### src/rtl/bram_resp.sv
// rtl/bram_resp.sv - EBR-backed read/write responder with post-reset zero sweep.
// Optional same-cycle write-to-read forwarding: define BRAM_RESP_RAW_FWD_EN.
module bram_resp #(
  parameter int DATA_SZ = 16,
  parameter int ADDR_SZ = 8,
  parameter int DEPTH   = 1 << ADDR_SZ
) (
  input  logic               i_clk,
  input  logic               i_rst_n,
  input  logic               i_wr_en,
  input  logic [ADDR_SZ-1:0] i_waddr,
  input  logic [DATA_SZ-1:0] i_wdata,
  input  logic               i_rd_en,
  input  logic [ADDR_SZ-1:0] i_raddr,
  output logic [DATA_SZ-1:0] o_rdata,
  output logic               o_rvalid,
  output logic               o_ready,
  output logic               o_err
);

  typedef enum logic {CLEAR = 1'b0, RUN = 1'b1} state_t;

  state_t             state, state_nxt;
  logic [ADDR_SZ-1:0] cnt;
  logic               mem_we;
  logic [ADDR_SZ-1:0] mem_wa;
  logic [DATA_SZ-1:0] mem_wd;
  logic               rd_acc;
  logic               req_in_clear;
  logic [DATA_SZ-1:0] ram_q;
  logic               have_data;
  logic [DATA_SZ-1:0] mem [DEPTH];

  // State register and sweep counter
  always_ff @(posedge i_clk or negedge i_rst_n) begin
    if (!i_rst_n) begin
      state <= CLEAR;
      cnt   <= '0;
    end else begin
      state <= state_nxt;
      if (state == CLEAR)
        cnt <= cnt + 1'b1;
    end
  end

  always_comb begin
    state_nxt = state;
    case (state)
      CLEAR:   if (cnt == ADDR_SZ'(DEPTH - 1)) state_nxt = RUN;
      RUN:     state_nxt = RUN;
      default: state_nxt = CLEAR;
    endcase
  end

  always_comb begin
    o_ready      = (state == RUN);
    rd_acc       = o_ready && i_rd_en;
    req_in_clear = !o_ready && (i_wr_en || i_rd_en);
    mem_we       = 1'b0;
    mem_wa       = i_waddr;
    mem_wd       = i_wdata;
    if (state == CLEAR) begin
      mem_we = 1'b1;
      mem_wa = cnt;
      mem_wd = '0;
    end else if (i_wr_en) begin
      mem_we = 1'b1;
    end
  end

  // Unreset array and read register so the pair maps onto one EBR (read-first)
  always_ff @(posedge i_clk) begin
    if (mem_we)
      mem[mem_wa] <= mem_wd;
    if (rd_acc)
      ram_q <= mem[i_raddr];
  end

  always_ff @(posedge i_clk or negedge i_rst_n) begin
    if (!i_rst_n) begin
      o_rvalid  <= 1'b0;
      have_data <= 1'b0;
      o_err     <= 1'b0;
    end else begin
      o_rvalid <= rd_acc;
      if (rd_acc)
        have_data <= 1'b1;
      if (req_in_clear)
        o_err <= 1'b1;
    end
  end

`ifdef BRAM_RESP_RAW_FWD_EN
  logic               fwd_hit;
  logic [DATA_SZ-1:0] fwd_data;

  // Captured only on accepted reads so the held o_rdata stays consistent
  always_ff @(posedge i_clk or negedge i_rst_n) begin
    if (!i_rst_n) begin
      fwd_hit  <= 1'b0;
      fwd_data <= '0;
    end else if (rd_acc) begin
      fwd_hit  <= i_wr_en && (i_waddr == i_raddr);
      fwd_data <= i_wdata;
    end
  end

  always_comb begin
    o_rdata = '0;
    if (have_data)
      o_rdata = fwd_hit ? fwd_data : ram_q;
  end
`else
  always_comb begin
    o_rdata = '0;
    if (have_data)
      o_rdata = ram_q;
  end
`endif

endmodule

### config.mk
export PLATFORM = ihp-sg13g2
export DESIGN_NAME = bram_resp
export DESIGN_NICKNAME = d
export VERILOG_FILES = /design/src/rtl/bram_resp.sv
export SDC_FILE = /design/constraint.sdc
export NUM_CORES = 2
export LEC_CHECK = 0
export ABC_CLOCK_PERIOD_IN_PS = 3100
export CAP_MARGIN = 30
export CORE_MARGIN = 30
export CORE_UTILIZATION = 36
export CTS_BUF_LIST = sg13g2_buf_8
export DETAILED_ROUTE_END_ITERATION = 10
export DONT_BUFFER_PORTS = 1
export GPL_TIMING_DRIVEN = 1
export PLACE_DENSITY = 0.61
export REMOVE_ABC_BUFFERS = 1
export SLEW_MARGIN = 20
export SYNTH_ARGS = -nofsm -noshare
export SYNTH_HDL_FRONTEND = slang
export SYNTH_SLANG_ARGS = --single-unit
### constraint.sdc
create_clock -name i_clk -period 3.1 [get_ports i_clk]
set_clock_uncertainty 0.2 [all_clocks]
set_input_delay 0.155 -clock i_clk [delete_from_list [all_inputs] [get_ports i_clk]]
set_output_delay 0.155 -clock i_clk [all_outputs]
set_load 0.02 [all_outputs]
==> results.toml <==
[worst_setup_path]
reg2reg_slack_ns = 0.15
path_max_fanout = 8
critical_path.endpoint = "mem[18][6]"
cp-startpoint = "o_ready"
required_ns = 3.44
critPathKind = "flop to flop"
critPathLaunchType = "flop"
rr_endpoint = "mem[18][6]"
timing.rr.start = "o_ready"
worstPathArrival_ns = 3.29
r2r_cells = 9
cp-end-kind = "flop"

[clock_tree]
clk_pin_slew_ns = 0.03
cts_tree = "built"
clk_path_buf_depth = 5
clock_latency_ns = 0.68
cts_sinks = 4124
root_buffer = "buf_8"
htree_levels = 7
cts_buffers = 714

[pwr]
p_leak_nw = 38980
peakVddDrop_uv = 7425
power.density_nw_per_um2 = 261.9

[yosys]
synth_top_area_frac = 0.5611
ys_types = 38
ys_seq_area_frac = 0.5611
yosysWarnings = 1
synth_area_leaders = "dfrbpq_1 56%, mux2_1 14%, mux4_1 10%"
synth_flop_cell = "dfrbpq_1"
ys_ff_latch = 4124
yosysTopAreaCell = "dfrbpq_1"
syn_inst = 14650
avgSynthCellArea_um2 = 24.58
syn_area_um2 = 360100

[global_routing]
use_metal3 = 0.1885
grt_antenna_before_repair = 60
grt_use_total = 0.1086
grt_first_pass_wirelength_um = 1324000
grt_use_metal4 = 0.004353
top_usage_layer = "Metal2"
grt_max_degree = 122
grt.metal2_usage = 0.2443
grt_pass1_vias = 136200
grt_overflow_total = 0

[timing]
worst_pin_slew_ns = 0.8336
holdWs_ns = -0.2247
slew_violations = 0
setup_tns_ns = 0
setup_viol = 0
fmax_ghz = 0.3394
period_needed_ns = 2.946
maxSlewHeadroom = 0.6675
fin_crit_sh = 0.9504
drv_fanout = 10
rsz0062_at_grt = "yes"
fin_ws_ns = 0.1537
finalHoldViolCount = 5

[hold_path]
min_path_type = "primary input to flop"
min_from = "i_raddr[7]"

[final_layout]
fill_cells = 58310
drive_above_1_share = 0.1021
synthToLayoutAreaGrowth_pct = 14.21
seq_area_um2 = 202000
multi_input_comb_area_um2 = 130400
nNetsFinal = 20830
utilization = 0.4122

[routing]
ant_nets = 0
drt_first_pass_iters = 5
detail_route.wl_per_cell_um = 47.00
drc_errors = 0
vias_per_cell = 6.466
drt_iter0_drc = 9955
vias = 135000
routed_wl_um = 981300

[run_status]
status = "finished with violations"
violations = "negative hold slack, max-fanout violations"

[run]
drv_cap = 0

[placement]
dpl.hpwl_um = 761000
numPortBuffers = 0
place_ws_ns = -2.027
gp_congestion = 0.5225

[die]
rows = 264
coreArea_um2 = 997800
dieArea_um2 = 1124000
die_w_um = 1060
io_pins = 55
nWellTaps = 0
die-height_um = 1060
start_util = 0.3609
-- cell usage after synthesis, types with 6 or more instances --
cell type and number:
buf_4 530, nand2_2 20, mux2_1 2703, buf_16 33
buf_2 354, nor4_1 25, a221oi_1 107, a21oi_1 120
mux4_1 977, o21ai_1 1883, nand3b_1 6, nor3_1 43
nand2b_1 262, buf_1 243, or4_1 9, nor2_1 198
dfrbpq_1 4124, or2_1 23, buf_8 567, nand2_1 1819
and2_1 89, inv_1 22, nand4_1 43, nand3_1 94
or3_1 6, nor2b_1 39, a22oi_1 129, nor2_2 112
and4_1 6, a21o_1 33
-- sequential cells by signal (all words and copies together) (netlist names) --
register / cells
mem: 4096
ram_q: 16
cnt: 8
have_data: 1
o_err: 1
o_ready: 1
o_rvalid: 1
-- power breakdown --
| group | switching (mW) | internal [mW] |
|---|---|---|
| clock network | 14.4 | 17.2 |
| logic | 2.25 | 1.95 |
| registers | 0 | 71.9 |
| total | 16.6 | 91.1 |
-- per-layer routing --
layer   wire [um]  up-vias
Metal1          -    64870
Metal2     463800    65490
Metal3     463500     4375
Metal4      47050      249
Metal5       6992        -
-- placed cells by master (no fill, tap or decap), types with 40 or more instances in the layout --
cell type / n
buf_2: 598
antennanp: 73
mux2_1: 2703
nand3_1: 94
a221oi_1: 107
tiehi: 4112
a22oi_1: 129
buf_1: 1744
a21oi_1: 118
nor2_2: 112
nor3_1: 40
dfrbpq_1: 4124
nand4_1: 43
and2_1: 88
mux4_1: 977
buf_8: 1001
dlygate4sd3_1: 61
o21ai_1: 1883
nand2_1: 1818
nor2_1: 198
nand2b_1: 262
buf_4: 350
-- cell type report --
type	instances	area share
clock buffers	721	0.04135
multi-input cells	8769	0.3172
inverters	27	0.0003794
repair buffers	3046	0.07624
diodes	73	0.0009662
clock inverters	5	0.00007059
flip-flops and latches	4124	0.4913
tie cells	4112	0.07257
-- repair_timing --
item | CTS | global route
endpoints found under the setup margin | 16 | 183
hold endpoints to repair | 2494 | 10
setup buffers | 2 | 5
hold buffers | 57 | 4
resized for setup | 107 | 72
pin swaps | 10 | 19
-- how the worst min path moves through the flow --
stage,endpoint,slack [ns],depth (start not counted)
after CTS,mem[121][0],0.00005,5
after global placement,mem[247][13],0.07,2
after global routing,mem[117][7],0.02,3
final,ram_q[6],-0.22,3
after floorplan,cnt[0],0.05,0
after detailed placement,mem[250][3],0.07,2
-- stage by stage --
| step | power [mW] | area (um^2) | cells |
|---|---|---|---|
| finish | 107.7 | 411300 | 20880 |
| global route | 109.7 | 411100 | 20850 |
| CTS | 107.4 | 410400 | 20790 |
| detailed placement | 76.67 | 392100 | 20020 |
| global placement | 76.67 | 392000 | 20000 |
| floorplan | 74.71 | 362400 | 17030 |
-- cell families after synthesis --
group | Yosys count | share of synthesized area
compound gates | 2272 | 0.05983
simple gates | 2809 | 0.06227
buf+inv | 1754 | 0.07691
other cells | 1 | 0.00002016
flops | 4124 | 0.5611
xor+xnor | 8 | 0.0003225
mux | 3680 | 0.2396
-- worst max-delay path, cell delays in order, from the launching register on --
cell      delay (ns)
dfrbpq_1        0.24
buf_2           0.15
buf_1           0.13
o21ai_1         0.62
nand2_2         0.15
buf_4           0.25
buf_2           0.25
nor2_1          0.35
buf_4           0.27
mux2_1          0.19
(Power assumes the default switching activity.)
